File: src/rtl/sram_pin_pkg.sv
// sram_pin_pkg: pin map, op codes, FSM states and pin-word encoder for the nibble-serial SRAM tile
package sram_pin_pkg;
    localparam int PIN_CLK    = 0;
    localparam int PIN_WE     = 1;
    localparam int PIN_OE     = 2;
    localparam int PIN_COMMIT = 3;
    localparam int NIB_LSB    = 4;

    localparam logic [1:0] OP_WRITE = 2'b00;
    localparam logic [1:0] OP_READ  = 2'b01;
    localparam logic [1:0] OP_BURST = 2'b10;
    localparam logic [1:0] OP_RSVD  = 2'b11;

    typedef enum logic [1:0] {ST_IDLE, ST_SEQ_L, ST_SEQ_H, ST_DONE} state_t;

    function automatic logic [7:0] pin_word(input logic [1:0] op, input logic [4:0] pc,
                                            input logic [3:0] addr, input logic [7:0] wdata,
                                            input logic clk_hi);
        logic [7:0] w;
        w = '0;
        w[PIN_CLK]      = clk_hi;
        w[PIN_WE]       = (op == OP_WRITE && pc != 5'd2) || op == OP_BURST;
        w[PIN_OE]       = op == OP_READ || op == OP_BURST;
        w[PIN_COMMIT]   = (op == OP_WRITE && pc == 5'd2) || (op == OP_BURST && pc == 5'd0);
        w[NIB_LSB +: 4] = op == OP_WRITE ? (pc == 5'd0 ? wdata[3:0] : pc == 5'd1 ? wdata[7:4] : addr)
                        : (op == OP_BURST && pc != 5'd0) ? 4'h0 : addr;
        return w;
    endfunction
endpackage

File: src/rtl/sram_pin_sync.sv
// sram_pin_sync: multi-stage 8-bit flop synchronizer for the asynchronous SRAM output pins
module sram_pin_sync #(
    parameter int STAGES = 2
) (
    input  logic       clk,
    input  logic       reset,
    input  logic [7:0] i_d,
    output logic [7:0] o_q
);
    logic [STAGES-1:0][7:0] r_q;

    always_ff @(posedge clk or posedge reset)
        if (reset) r_q <= '0;
        else       r_q <= {r_q[STAGES-2:0], i_d};

    assign o_q = r_q[STAGES-1];
endmodule

File: src/rtl/sram_host_driver.sv
// sram_host_driver: sequences write/read/burst requests into the SRAM tile pin waveform
module sram_host_driver
    import sram_pin_pkg::*;
#(
    parameter int HALF        = 4,
    parameter int SYNC_STAGES = 2
) (
    input  logic       clk,
    input  logic       reset,
    input  logic       req_valid,
    output logic       req_ready,
    input  logic [1:0] req_op,
    input  logic [3:0] req_addr,
    input  logic [7:0] req_wdata,
    output logic       rsp_valid,
    output logic [7:0] rsp_rdata,
    output logic       busy,
    output logic [7:0] sram_in,
    input  logic [7:0] sram_out
);
    state_t     r_state, w_nxt;
    logic [7:0] r_ph, w_ph;
    logic [4:0] r_pc, w_pc, r_last;
    logic [1:0] r_op, w_op;
    logic [3:0] r_addr, w_addr;
    logic [7:0] r_wdata, w_wdata, w_sync, r_pins, r_rdata;
    logic       r_ready, r_busy, r_rsp, w_acc, w_end, w_seq, w_sample;

    sram_pin_sync #(.STAGES(SYNC_STAGES)) u_sync (
        .clk   (clk),
        .reset (reset),
        .i_d   (sram_out),
        .o_q   (w_sync)
    );

    assign w_acc    = req_valid && r_ready && r_state == ST_IDLE;
    assign w_end    = r_ph == 8'(HALF - 1);
    assign w_op     = w_acc ? req_op : r_op;
    assign w_addr   = w_acc ? req_addr : r_addr;
    assign w_wdata  = w_acc ? req_wdata : r_wdata;
    assign w_seq    = w_nxt == ST_SEQ_L || w_nxt == ST_SEQ_H;
    // Pin cycle 0 of a burst only loads the stream index, so it is never sampled
    assign w_sample = r_state == ST_SEQ_H && w_end &&
                      (r_op == OP_READ || (r_op == OP_BURST && r_pc != 5'd0));

    always_comb begin
        w_nxt = r_state;
        w_ph  = r_ph + 8'd1;
        w_pc  = r_pc;
        case (r_state)
            ST_IDLE: begin
                w_ph = '0;
                w_pc = '0;
                if (w_acc) w_nxt = req_op == OP_RSVD ? ST_DONE : ST_SEQ_L;
            end
            ST_SEQ_L: if (w_end) begin
                w_nxt = ST_SEQ_H;
                w_ph  = '0;
            end
            ST_SEQ_H: if (w_end) begin
                w_nxt = r_pc == r_last ? ST_DONE : ST_SEQ_L;
                w_ph  = '0;
                w_pc  = r_pc + 5'd1;
            end
            default: begin
                w_nxt = ST_IDLE;
                w_ph  = '0;
            end
        endcase
    end

    // Pins are registered from the next state so they line up exactly with the FSM phases
    always_ff @(posedge clk or posedge reset) begin
        if (reset) begin
            r_state <= ST_IDLE;
            r_ph    <= '0;
            r_pc    <= '0;
            r_last  <= '0;
            r_op    <= '0;
            r_addr  <= '0;
            r_wdata <= '0;
            r_pins  <= '0;
            r_ready <= 1'b0;
            r_busy  <= 1'b0;
            r_rsp   <= 1'b0;
            r_rdata <= '0;
        end else begin
            r_state <= w_nxt;
            r_ph    <= w_ph;
            r_pc    <= w_pc;
            if (w_acc) begin
                r_op    <= req_op;
                r_addr  <= req_addr;
                r_wdata <= req_wdata;
                r_last  <= req_op == OP_WRITE ? 5'd2 : req_op == OP_BURST ? 5'(req_wdata[3:0]) + 5'd1 : 5'd0;
            end
            r_pins  <= w_seq ? pin_word(w_op, w_pc, w_addr, w_wdata, w_nxt == ST_SEQ_H) : 8'h00;
            r_ready <= w_nxt == ST_IDLE;
            r_busy  <= w_nxt != ST_IDLE;
            r_rsp   <= w_sample;
            if (w_sample) r_rdata <= w_sync;
        end
    end

    assign req_ready = r_ready;
    assign busy      = r_busy;
    assign rsp_valid = r_rsp;
    assign rsp_rdata = r_rdata;
    assign sram_in   = r_pins;
endmodule

File: config.mk
export PLATFORM = ihp-sg13g2
export DESIGN_NAME = sram_host_driver
export DESIGN_NICKNAME = d
export VERILOG_FILES = /design/src/rtl/sram_pin_pkg.sv /design/src/rtl/sram_pin_sync.sv /design/src/rtl/sram_host_driver.sv
export SDC_FILE = /design/constraint.sdc
export NUM_CORES = 1
export LEC_CHECK = 0
export ABC_AREA = 1
export ABC_CLOCK_PERIOD_IN_PS = 5200
export BUFFER_PORTS_ARGS = -buffer_cell sg13g2_buf_2
export CORE_MARGIN = 20
export CORE_UTILIZATION = 60
export CTS_CLUSTER_DIAMETER = 30
export DETAILED_ROUTE_END_ITERATION = 10
export PLACE_DENSITY = 0.91
export RECOVER_POWER = 25
export SLEW_MARGIN = 20
export SYNTH_ARGS = -nofsm -noshare
export SYNTH_HDL_FRONTEND = slang
export SYNTH_SLANG_ARGS = --single-unit
export TNS_END_PERCENT = 10
File: constraint.sdc
create_clock -name clk -period 5.2 [get_ports clk]
set_clock_uncertainty 0.2 [all_clocks]
set_input_delay 1.04 -clock clk [delete_from_list [all_inputs] [get_ports clk]]
set_output_delay 1.04 -clock clk [all_outputs]
set_load 0.005 [all_outputs]
Yosys cells after proc, flatten, opt, wreduce, memory -nomap -nowiden
Index checks and enable logic that the tools add are counted.
{"block": "totals", "output_inout_bits": 19, "ff_bits": 69}
{"block": "classes", "n_reduce_logical": 23, "mux": 20, "n_eq_ne": 15, "add_sub_neg": 3}
{"operator": "$mux W8", "count": 4}
{"operator": "$mux W4", "count": 5}
{"operator": "$mux W5", "count": 3}
{"operator": "$eq A2 B2 Y1 const B", "count": 6}
{"operator": "$mux W2", "count": 6}
{"operator": "$pmux W5 S2", "count": 1}
{"operator": "$reduce_bool A5 Y1", "count": 2}
{"operator": "$logic_and A1 B1 Y1", "count": 9}
{"operator": "$add A8 B1 Y8 const B", "count": 1}
{"operator": "$eq A2 B1 Y1 const B", "count": 4}
{"operator": "$eq A8 B2 Y1 const B", "count": 1}
{"operator": "$logic_not A2 Y1", "count": 4}
{"operator": "$pmux W2 S3", "count": 1}
{"operator": "$add A4 B1 Y5 const B", "count": 1}
{"operator": "$add A5 B1 Y5 const B", "count": 1}
{"operator": "$eq A5 B1 Y1 const B", "count": 1}
{"operator": "$eq A5 B2 Y1 const B", "count": 1}
{"operator": "$eq A5 B5 Y1", "count": 1}
{"operator": "$logic_not A5 Y1", "count": 1}
{"operator": "$logic_or A1 B1 Y1", "count": 5}
{"operator": "$ne A5 B2 Y1 const B", "count": 1}
{"operator": "$reduce_bool A2 Y1", "count": 1}
{"operator": "$reduce_or A2 Y1", "count": 1}

Logic depth before layout (Yosys ltp)
Gate-level depths: netlist of the first run.
{"block": "logic_depth", "word_depth": 8, "depth_mapped": 14, "mapped_depth_nobuf": 14}

By module
A second synthesis of the first run with hierarchy kept.
{"block": "unflattened", "hier_cells": 317, "area_unflattened_um2": 5552.0}
{"module": "sram_host_driver", "instances": 1, "area_each_um2": 4702.8, "cells_each": 292, "seq_area_each_um2": 2596.4}
{"module": "sram_pin_sync", "instances": 1, "area_each_um2": 849.1, "cells_each": 25, "seq_area_each_um2": 783.8}

Least setup slack after synthesis of the first run
Ideal clock, no wire load.
{"block": "synth_timing", "kind": "input port to flip-flop", "start": "input port req_valid", "end": "register r_pins[7] (netlist: sram_in[7])", "path_slack_ns": 3.006, "cell_stages": 9, "arrival_time_ns": 1.872, "n_path_buf": 2, "cell_sequence": "nand2_1 nor2_1 buf_1 buf_4 mux2_1 nor2_1 nor2_1 nand2_1 a21oi_1"}
{"item": "start: declaration", "line_no": "sram_host_driver.sv:10", "text": "input logic req_valid,"}
{"item": "$logic_and A1 B1 Y1 (2 in series)", "line_no": "sram_host_driver.sv:36", "text": "assign w_acc = req_valid && r_ready && r_state == ST_IDLE;"}
{"item": "$mux W8"}
{"item": "via w_wdata[3]", "line_no": "sram_host_driver.sv:26", "text": "logic [7:0] r_wdata, w_wdata, w_sync, r_pins, r_rdata;"}
{"item": "$mux W4 (2 in series)", "line_no": "sram_pin_pkg.sv:25", "text": "w[NIB_LSB +: 4] = op == OP_WRITE ? (pc == 5'd0 ? wdata[3:0] : pc == 5'd1 ? wdata[7:4] : addr)"}
{"item": "$mux W8", "line_no": "sram_host_driver.sv:97", "text": "r_pins <= w_seq ? pin_word(w_op, w_pc, w_addr, w_wdata, w_nxt == ST_SEQ_H) : 8'h00;"}
{"item": "end signal: assignment", "line_no": "sram_host_driver.sv:97"}
{"item": "end: declaration", "line_no": "sram_host_driver.sv:26"}
The timed path passes the listed nets, and every way through them passes these cells.
A chain may end at the register's enable or synchronous reset.

Worst setup path after layout of the first run
{"block": "layout_timing", "start": "register r_ph[0]", "end": "register r_pins[5] (netlist: sram_in[5])"}
{"block": "layout_between", "elab_chain_len": 8}
{"item": "start: declaration", "line_no": "sram_host_driver.sv:22", "text": "logic [7:0] r_ph, w_ph;"}
{"item": "start signal: assignment", "line_no": "sram_host_driver.sv:89", "text": "r_ph <= w_ph;"}
{"item": "$eq A8 B2 Y1 (*)", "line_no": "sram_host_driver.sv:37", "text": "assign w_end = r_ph == 8'(HALF - 1);"}
{"item": "$mux W5 (*)", "line_no": "sram_host_driver.sv:60", "text": "ST_SEQ_H: if (w_end) begin"}
{"item": "$pmux W5 S2 (*)", "line_no": "sram_host_driver.sv:50", "text": "case (r_state)"}
{"item": "via w_pc[3]", "line_no": "sram_host_driver.sv:23", "text": "logic [4:0] r_pc, w_pc, r_last;"}
{"item": "$eq A5 B1 Y1 / $reduce_bool A5 Y1 (equally long branches)", "line_no": "sram_pin_pkg.sv:25, sram_pin_pkg.sv:26"}
{"item": "$mux W4 / $logic_and A1 B1 Y1 (equally long branches)", "line_no": "sram_pin_pkg.sv:25, sram_pin_pkg.sv:26"}
{"item": "$mux W4, on equally long branches", "line_no": "sram_pin_pkg.sv:25, sram_pin_pkg.sv:26"}
{"item": "$mux W4 (*)", "line_no": "sram_pin_pkg.sv:25"}
{"item": "$mux W8 (*)", "line_no": "sram_host_driver.sv:97"}
The timed path passes the listed nets; every way through them passes the cells marked *.

==> results.sh, run 1 <==
export IMPL_outcome="finished with violations"
export IMPL_violations="max-fanout violations"
export IMPL_cts_made_buffers=17
export IMPL_min_path_type="reg -> reg"
export IMPL_fin_nets=374
export IMPL_dp_cells=325
export IMPL_die_y_um=133
export IMPL_pin_count=44
export IMPL_crit_fanout=7
export IMPL_grt_total_usage=0.0774
export IMPL_ys_seq_elements=69
export IMPL_drt_total_wl_um=9490
export IMPL_ys_types=27
export IMPL_via_per_inst=6.10
export IMPL_regArea_um2=3380
export IMPL_worst_pin_slew_ns=0.302
export IMPL_finalCritPeriodShare=0.430
export IMPL_cts_root_buf="buf_4"
export IMPL_layout_drive_gt1_share=0.193
export IMPL_fin_crit_ns=2.24
export IMPL_cp_common_cell="nand2_1"
export IMPL_endpoint_kind="flip-flop"
export IMPL_cts_tree="built"
export IMPL_ir_drop_mv=1.93
export IMPL_path_clk_slew_ns=0.03
export IMPL_port_buffers=43
export IMPL_antenna_found_initial=0
export IMPL_fillers=315
export IMPL_fin_ws_ns=2.96
export IMPL_final_core_util=0.768
export IMPL_gp_congestion=0.497
export IMPL_layout_cells_non_filler=358
export IMPL_synth_nets=296
export IMPL_dp_hpwl_um=6760
export IMPL_syn_area_um2=5210
export IMPL_netlist_instances=271
export IMPL_clock_latency_ns=0.32
export IMPL_multi_input_area_um2=1600
export IMPL_yosys_area_share_simple=0.191
export IMPL_wl_per_cell_um=26.5
export IMPL_slew_headroom=0.880
export IMPL_n_antenna_cell=0
export IMPL_start_util=0.647
export IMPL_hold_viol=0
export IMPL_worst_setup_path_start_kind="flip-flop"
export IMPL_synth_xor_area_frac=0.0167
export IMPL_synth_area_per_cell_um2=19.2
export IMPL_drtIter0Drc=148
export IMPL_die_w_um=133
export IMPL_grt_pass1_vias=2143
export IMPL_max_freq_ghz=0.447
export IMPL_setup_tns_ns=0
export IMPL_grt_max_degree=17
export IMPL_grt_pass1_wl_um=14900
export IMPL_drc=0
export IMPL_synthMuxAreaShare=0.0592
export IMPL_pre_cts_slack_ns=2.70
export IMPL_drv_fanout=1
export IMPL_core_um2=8050
export IMPL_critPathRequiredTime_ns=5.19
export IMPL_cts_setup_buffers=0
export IMPL_tap_cells=0
export IMPL_ctsLongestPathBuffers=2
export IMPL_pwr_density_cell_nw_per_um2=267
export IMPL_cp_cell_sequence="nand2_1 -> inv_1 -> nand2_1 -> nor2_1 -> nand2_1 -> nor2_1 -> nand3_1 -> nor2b_1 -> nor3_2 -> nand3_1 -> nand2_2 -> nand2_1 -> a21oi_1"
export IMPL_crit_path_max_incr_delay_ns=0.25
export IMPL_synth_warnings=1
export IMPL_area_growth_pct=18.6
export IMPL_arrival_ns=2.23
export IMPL_synth_seq_area_share=0.648
export IMPL_p_leak_nw=160
export IMPL_critPathKind="reg -> reg"
export IMPL_grt_overflow=0
export IMPL_dieArea_um2=17700
export IMPL_slowest_stage="nor3_2"
export IMPL_firstDrtPassIters=4
export IMPL_drv_cap=0
export IMPL_setup_violations=0
export IMPL_synth_compound_area_share=0.0435
export IMPL_htree_levels=4
export IMPL_via_count=2185
export IMPL_rsz0062_at_grt="no"
export IMPL_ant_nets=0
export IMPL_synth_comb_area_leader="simple AND/OR/NAND/NOR gates"
export IMPL_maxSlewViolCount=0
export IMPL_cts_sinks=69
export IMPL_num_rows=23
[repair_timing]
action                                  CTS  global route
gates resized for setup                   0             0
hold endpoints to repair                  5             0
endpoints found under the setup margin    0             0
hold buffers                              5             0
[cells by family (layout without fill, tap and decap cells)]
family          after synthesis  after routing
buf+inv                      36            123
simple gates                119            119
mux                          17             17
xor+xnor                      6              6
compound gates               24             24
flops                        69             69
[state kept, by name, indices dropped and copies added (netlist names), 2 cells and up]
signal,cells
r_wdata,8
r_pc,5
r_state,2
r_addr,4
r_op,2
sram_in,8
u_sync.r_q,8
u_sync.o_q,8
r_ph,8
r_last,5
rsp_rdata,8
[cell usage in the layout (no fill, tap or decap), types with 2 or more instances in the layout]
master         instances
dfrbpq_1              69
inv_1                 44
buf_2                 43
nor2_1                39
nand2_1               37
mux2_1                17
buf_8                 16
a21oi_1               14
buf_1                 14
nand3_1               13
nor3_1                 8
o21ai_1                7
nor2b_1                5
xnor2_1                5
dlygate4sd3_1          5
nand2_2                4
nor2_2                 3
nand4_1                3
a22oi_1                2
nand2b_1               2
[power by group]
group	internal (W)	total (W)	switching, W
Combinational	0.000131	0.000321	0.000190
Sequential	0.000908	0.000946	0.0000388
Clock	0.000237	0.000382	0.000144
[cells in the mapped netlist]
cell type,instances,area share
a21oi_1,14,0.024
a221oi_1,1,0.0028
a22oi_1,2,0.0042
and2_1,1,0.0017
buf_1,2,0.0028
buf_4,1,0.0028
dfrbpq_1,69,0.65
inv_1,32,0.033
inv_4,1,0.0021
mux2_1,17,0.059
nand2_1,34,0.047
nand2_2,7,0.015
nand2b_1,2,0.0035
nand3_1,13,0.023
nand3b_1,1,0.0024
nand4_1,3,0.0063
nor2_1,37,0.052
nor2_2,5,0.010
nor2b_1,4,0.0070
nor2b_2,1,0.0024
nor3_1,8,0.014
nor3_2,1,0.0031
nor4_1,1,0.0021
o21ai_1,7,0.012
or2_2,1,0.0021
xnor2_1,5,0.014
xor2_1,1,0.0028
[metal layers]
layer / part of all wire / track usage / vias to the layer above / wire [µm]
Metal2: 0.60 / 0.227 / 1001 / 5700
Metal3: 0.35 / 0.0993 / 83 / 3360
Metal4: 0.045 / 0 / 0 / 426
Metal5: 0 / 0 / - / 0
Metal1: - / - / 1101 / -
[critical path, delay by kind of cell (launching register included)]
| kind | cells | cell delay (ns) |
|---|---|---|
| AO/OA/AOI/OAI | 1 | 0.09 |
| buffers and inverters | 1 | 0.07 |
| flip-flops | 1 | 0.20 |
| AND/OR/NAND/NOR | 11 | 1.53 |
[metrics by stage]
step           hold WS, ns  power [W]  area [µm²]
5_1_grt            0.00532    0.00172        6180
6_report           0.00213    0.00165        6180
2_1_floorplan      -0.0164    0.00115        5210
4_1_cts            0.00499    0.00165        6210
3_5_place_dp       -0.0158    0.00126        5680
3_3_place_gp       -0.0162    0.00124        5680
[area by class of cell]
cell class                 count  share of cell area
clock buffer                  17              0.0634
inverter                      33              0.0291
timing repair buffer          62              0.0928
sequential                    69               0.547
clock inverter                11             0.00969
multi-input combinational    166               0.258
[worst paths after layout]
path | depth (start not counted) | end | from | slack (ns)
setup / recovery | 13 | sram_in[5]$_DFF_PP0_ | r_ph[0]$_DFF_PP0_ | 2.96
hold / removal | 0 | u_sync.o_q[3]$_DFF_PP0_ | u_sync.r_q[3]$_DFF_PP0_ | 0.002
setup reg to reg | 13 | sram_in[5]$_DFF_PP0_ | r_ph[0]$_DFF_PP0_ | 2.96
hold reg to reg | 0 | u_sync.o_q[3]$_DFF_PP0_ | u_sync.r_q[3]$_DFF_PP0_ | 0.002
max in group asynchronous | 5 | sram_in[4]$_DFF_PP0_ | reset | 3.21
min in group asynchronous | 2 | r_addr[2]$_DFF_PP0_ | reset | 0.81
No activity file was read; power rests on OpenSTA's default activity.
==> run 2, diff against run 1 <==
Settings changed: ABC_AREA 1 to 0, ABC_CLOCK_PERIOD_IN_PS 5200 to 2250, CORE_UTILIZATION 60 to 56, PLACE_DENSITY 0.91 to 0.86.
Clock period 5.2 ns to 2.25 ns, I/O delays scaled along.
==> run 2 against run 1 <==
The flow still finishes with violations (max-fanout violations). Count of clock-buffer cells in the layout did not move. Total power rose by 130%. Sequential cell count did not move. Design area rose by 8.0%. Sequential share of layout area fell by 4.1 points. Largest cell class unchanged. Highest routed layer unchanged.
==> results.sh, run 2 <==
export IMPL_outcome="finished with violations"
export IMPL_violations="max-fanout violations"
export IMPL_port_buffers=43
export IMPL_grt_overflow=0
export IMPL_netlist_instances=274
export IMPL_cts_root_buf="buf_4"
export IMPL_start_util=0.592
export IMPL_maxSlewViolCount=0
export IMPL_setup_tns_ns=0
export IMPL_drt_total_wl_um=10200
export IMPL_worst_setup_path_start_kind="flip-flop"
export IMPL_via_count=2394
export IMPL_firstDrtPassIters=4
export IMPL_htree_levels=4
export IMPL_syn_area_um2=5540
export IMPL_synth_area_per_cell_um2=20.2
export IMPL_critPathKind="reg -> reg"
export IMPL_min_path_type="reg -> reg"
export IMPL_die_w_um=139
export IMPL_yosysMostFrequentCell="dfrbpq_1"
export IMPL_r2r_slack_ns=0.30
export IMPL_synth_top_cell_by_area="dfrbpq_1"
export IMPL_n_antenna_cell=0
export IMPL_synth_warnings=1
export IMPL_fin_nets=387
export IMPL_area_growth_pct=20.6
export IMPL_netlist_top_cells_count="dfrbpq_1, nand2_1, mux2_1"
export IMPL_num_rows=25
export IMPL_ys_types=27
export IMPL_ir_drop_mv=8.68
export IMPL_slew_headroom=0.856
export IMPL_hold_viol=0
export IMPL_fillers=399
export IMPL_critPathRequiredTime_ns=2.25
export IMPL_pwr_density_cell_nw_per_um2=577
export IMPL_endpoint_kind="flip-flop"
export IMPL_max_freq_ghz=0.512
export IMPL_die_y_um=139
export IMPL_cts_made_buffers=17
export IMPL_antenna_found_initial=0
export IMPL_grt_pass1_vias=2412
export IMPL_worst_pin_slew_ns=0.361
export IMPL_pin_count=44
export IMPL_ys_seq_elements=69
export IMPL_p_leak_nw=214
export IMPL_setup_violations=0
export IMPL_drtIter0Drc=184
export IMPL_final_cell_mix="dfrbpq_1, buf_2, inv_1"
export IMPL_grt_max_degree=17
export IMPL_drv_fanout=1
export IMPL_via_per_inst=6.45
export IMPL_ctsLongestPathBuffers=2
export IMPL_core_um2=9340
export IMPL_tap_cells=0
export IMPL_dp_hpwl_um=7250
export IMPL_synth_area_leaders="dfrbpq_1, mux2_1, xnor2_1, nand2_1, nor2_1"
export IMPL_cts_sinks=69
export IMPL_grt_pass1_wl_um=16000
export IMPL_yosysTopAreaCellShare=0.611
export IMPL_synth_flop_cell="dfrbpq_1"
export IMPL_fin_ws_ns=0.297
export IMPL_multi_input_area_um2=2040
export IMPL_synth_seq_area_share=0.611
export IMPL_path_clk_slew_ns=0.03
export IMPL_ant_nets=0
export IMPL_drv_cap=0
export IMPL_layout_drive_gt1_share=0.173
export IMPL_drc=0
export IMPL_layout_cells_most_common="dfrbpq_1"
export IMPL_crit_fanout=8
export IMPL_grt_total_usage=0.0746
export IMPL_finalCritPeriodShare=0.868
export IMPL_regArea_um2=3380
export IMPL_cts_tree="built"
export IMPL_fin_crit_ns=1.95
export IMPL_wl_per_cell_um=27.4
export IMPL_synth_nets=299
export IMPL_arrival_ns=1.95
export IMPL_clock_latency_ns=0.33
export IMPL_cts_setup_buffers=0
export IMPL_pre_cts_slack_ns=0.230
export IMPL_dieArea_um2=19400
export IMPL_gp_congestion=0.485
export IMPL_rsz0062_at_grt="no"
==> run 2: cell count changes in the layout (fill, tap and decap cells not counted), sizes merged, moves of 7 or more <==
cell and change:
buf +7, dlygate4sd3 +7, inv -21, nand2 -19, nand4 +7, nor2 -21, o21ai +8, or4 +8
xnor2 +7
==> run 2: through the flow <==
step | cell area (µm²) | cells | total power [W] | hold slack (ns) | util
global placement | 6030 | 331 | 0.00291 | -0.0160 | 0.645
global route | 6680 | 371 | 0.00401 | 0.00734 | 0.715
finish | 6680 | 371 | 0.00385 | 0.00207 | 0.715
floorplan | 5540 | 274 | 0.00268 | -0.0164 | -
detailed placement | 6030 | 331 | 0.00295 | -0.0150 | 0.645
CTS | 6660 | 370 | 0.00386 | 0.00150 | 0.713
==> run 2: what timing repair did <==
action | 4_1_cts | 5_1_grt
gates resized for setup | 0 | 0
endpoints found under the hold margin | 11 | 1
hold buffers | 11 | 1
==> run 2: worst paths after layout <==
path                       cells past startpoint                       end               startpoint
min reg2reg                                    0   u_sync.o_q[1]$_DFF_PP0_  u_sync.r_q[1]$_DFF_PP0_
min in group asynchronous                      2  rsp_rdata[3]$_DFFE_PP0P_                    reset
max reg2reg                                    8      sram_in[7]$_DFF_PP0_     r_state[0]$_DFF_PP0_
max                                            8      sram_in[7]$_DFF_PP0_     r_state[0]$_DFF_PP0_
min                                            0   u_sync.o_q[1]$_DFF_PP0_  u_sync.r_q[1]$_DFF_PP0_
max in group asynchronous                      4      r_wdata[7]$_DFF_PP0_                    reset
==> run 2: layout make-up <==
cell class | instances | area share
clock buffer | 17 | 0.0587
sequential | 69 | 0.506
clock inverter | 11 | 0.00897
multi-input combinational | 186 | 0.305
timing repair buffer | 76 | 0.111
inverter | 12 | 0.00978
==> run 2: cell families (layout without fill, tap and decap cells) <==
kind of cell | Yosys count | count (layout) | synth area share
buffers and inverters | 19 | 116 | 0.0210
AND/OR/NAND/NOR | 113 | 113 | 0.191
AO/OA/AOI/OAI | 35 | 35 | 0.0639
XOR/XNOR | 17 | 17 | 0.0446
flip-flops | 69 | 69 | 0.611
multiplexers | 21 | 21 | 0.0688
==> run 2: metal layers <==
metal,track usage,part of all wire,vias to the layer above,routed length (µm)
Metal1,-,-,1197,-
Metal2,0.207,0.55,1071,5610
Metal3,0.103,0.38,126,3890
Metal4,0.00240,0.067,0,681
Metal5,0,0,-,0
==> run 2: power breakdown <==
part           total [W]  switching, W  internal (W)
Sequential       0.00217     0.0000921       0.00208
Clock           0.000893      0.000343      0.000550
Combinational   0.000791      0.000437      0.000354
Total            0.00385      0.000872       0.00298
==> run 2: worst max-delay path, cell delays in order (launching register included) <==
cell,delay [ns]
dfrbpq_1,0.23
buf_1,0.14
or2_1,0.18
nor2_1,0.31
buf_2,0.24
mux2_1,0.20
nor3_1,0.11
or4_1,0.12
nand4_1,0.09
==> run 3, diff against run 2 <==
Settings changed: ABC_AREA 0 to not set, CORE_UTILIZATION 56 to 30, PLACE_DENSITY 0.86 to 0.53, TNS_END_PERCENT 10 to not set.
==> run 3 against run 2 <==
The run ends with negative hold slack, max-fanout violations unresolved. Combinational power down 2%. Sequential cell count did not move. Count of clock-buffer cells in the layout unchanged. Global-route usage is 3.0 points lower. Critical path depth fell by 1. Wire length down 4.1%. Critical path type unchanged. Largest power group unchanged.
==> results.sh, run 3 (synthesis gave the netlist of run 2 again) <==
export IMPL_die_w_um=176
export IMPL_outcome="finished with violations"
export IMPL_finalCritPeriodShare=0.853
export IMPL_slew_headroom=0.866
export IMPL_critPathRequiredTime_ns=2.25
export IMPL_grt_pass1_wl_um=15400
export IMPL_gp_congestion=0.488
export IMPL_regToRegStartpoint="r_ph[7]$_DFF_PP0_"
export IMPL_via_count=2261
export IMPL_dp_hpwl_um=7250
export IMPL_firstDrtPassIters=4
export IMPL_pin_count=44
export IMPL_grt_total_usage=0.0444
export IMPL_htree_levels=4
export IMPL_port_buffers=43
export IMPL_cts_hold_repair_buffers=12
export IMPL_cts_setup_buffers=0
export IMPL_worst_setup_path_start_kind="flip-flop"
export IMPL_fin_hold_ws_ns=-0.00626
export IMPL_max_freq_ghz=0.521
export IMPL_core_um2=17900
export IMPL_cts_made_buffers=17
export IMPL_ant_nets=0
export IMPL_worst_pin_slew_ns=0.337
export IMPL_cts_sinks=69
export IMPL_p_leak_nw=738
export IMPL_cts_tree="built"
export IMPL_setup_tns_ns=0
export IMPL_layout_drive_gt1_share=0.166
export IMPL_critPathKind="reg -> reg"
export IMPL_antenna_found_initial=0
export IMPL_worstHoldStart="u_sync.r_q[1]$_DFF_PP0_"
export IMPL_crit_fanout=7
export IMPL_hold_viol=2
export IMPL_ir_drop_mv=8.96
export IMPL_fin_crit_ns=1.92
export IMPL_start_util=0.309
export IMPL_drv_cap=0
export IMPL_grt_overflow=0
export IMPL_pwr_density_cell_nw_per_um2=572
export IMPL_layout_cells_most_common="dfrbpq_1"
export IMPL_path_clk_slew_ns=0.03
export IMPL_top_layer="Metal4"
export IMPL_cts_resized=0
export IMPL_grt_max_degree=17
export IMPL_grt_pass1_vias=2447
export IMPL_via_per_inst=6.05
export IMPL_setup_violations=0
export IMPL_rsz0062_at_grt="no"
export IMPL_die_y_um=176
export IMPL_num_rows=35
export IMPL_min_path_type="reg -> reg"
export IMPL_arrival_ns=1.92
export IMPL_critPathLaunch="r_ph[7]$_DFF_PP0_"
export IMPL_wl_per_cell_um=26.1
export IMPL_final_cell_mix="dfrbpq_1, buf_2, buf_1"
export IMPL_route_metal4_wl_um=103
export IMPL_drt_total_wl_um=9760
export IMPL_drv_fanout=1
export IMPL_clock_latency_ns=0.33
export IMPL_maxSlewViolCount=0
export IMPL_ctsLongestPathBuffers=2
export IMPL_route_metal3_wl_um=4440
export IMPL_area_growth_pct=21.1
export IMPL_drc=0
export IMPL_violations="negative hold slack, max-fanout violations"
export IMPL_endpoint_kind="flip-flop"
export IMPL_cts_root_buf="buf_4"
export IMPL_fin_nets=390
export IMPL_dieArea_um2=30900
export IMPL_tap_cells=0
export IMPL_drtIter0Drc=83
export IMPL_n_antenna_cell=0
export IMPL_wl_metal2_um=5220
export IMPL_fillers=1123
-- run 3: cell count changes in the layout (fill, tap and decap cells not counted) --
cell,delta
dlygate4sd3_1,+1
buf_2,-2
buf_1,+4
-- run 3: routing by layer --
metal | global-route usage | up-vias
Metal1 | - | 1208
Metal2 | 0.111 | 1030
Metal3 | 0.0714 | 23
Metal4 | 0 | 0
Metal5 | 0 | -
-- run 3: stage by stage --
step	instances	setup WS [ns]	cell area, µm²	total power (W)	util
after global routing	374	0.236	6700	0.00402	0.374
after global placement	333	0.335	6040	0.00295	0.337
after CTS	373	0.331	6690	0.00388	0.374
after floorplan	274	0.188	5540	0.00268	-
after detailed placement	333	0.343	6040	0.00295	0.337
final	374	0.331	6700	0.00383	0.374
-- run 3: report_power, final --
| part | total (W) | switching [W] | internal (W) |
|---|---|---|---|
| clock network | 0.000891 | 0.000342 | 0.000549 |
| registers | 0.00216 | 0.0000861 | 0.00208 |
| logic | 0.000777 | 0.000422 | 0.000355 |
| total | 0.00383 | 0.000850 | 0.00298 |
-- run 3: worst paths after layout --
kind	to	slack, ns	depth (start not counted)
worst max-delay path	sram_in[7]$_DFF_PP0_	0.33	7
worst min-delay path	u_sync.o_q[1]$_DFF_PP0_	-0.006	0
worst max register to register	sram_in[7]$_DFF_PP0_	0.33	7
worst min register to register	u_sync.o_q[1]$_DFF_PP0_	-0.006	0
max in group asynchronous	r_last[4]$_DFFE_PP0P_	1.11	4
min in group asynchronous	u_sync.r_q[4]$_DFF_PP0_	0.24	2
-- run 3: layout make-up --
cell class | instances | area (µm²) | share of cell area
flip-flops and latches | 69 | 3380 | 0.504
repair buffers | 79 | 767 | 0.114
inverters | 12 | 65.3 | 0.00974
clock inverters | 11 | 59.9 | 0.00893
clock buffers | 17 | 392 | 0.0585
multi-input cells | 186 | 2040 | 0.304
-- run 3: worst max-delay path: stages, from the launching register on --
cell	delay, ns
dfrbpq_1	0.18
or4_1	0.29
nor3_2	0.25
mux2_1	0.24
a221oi_1	0.29
a21oi_1	0.13
or4_1	0.18
nand4_1	0.04
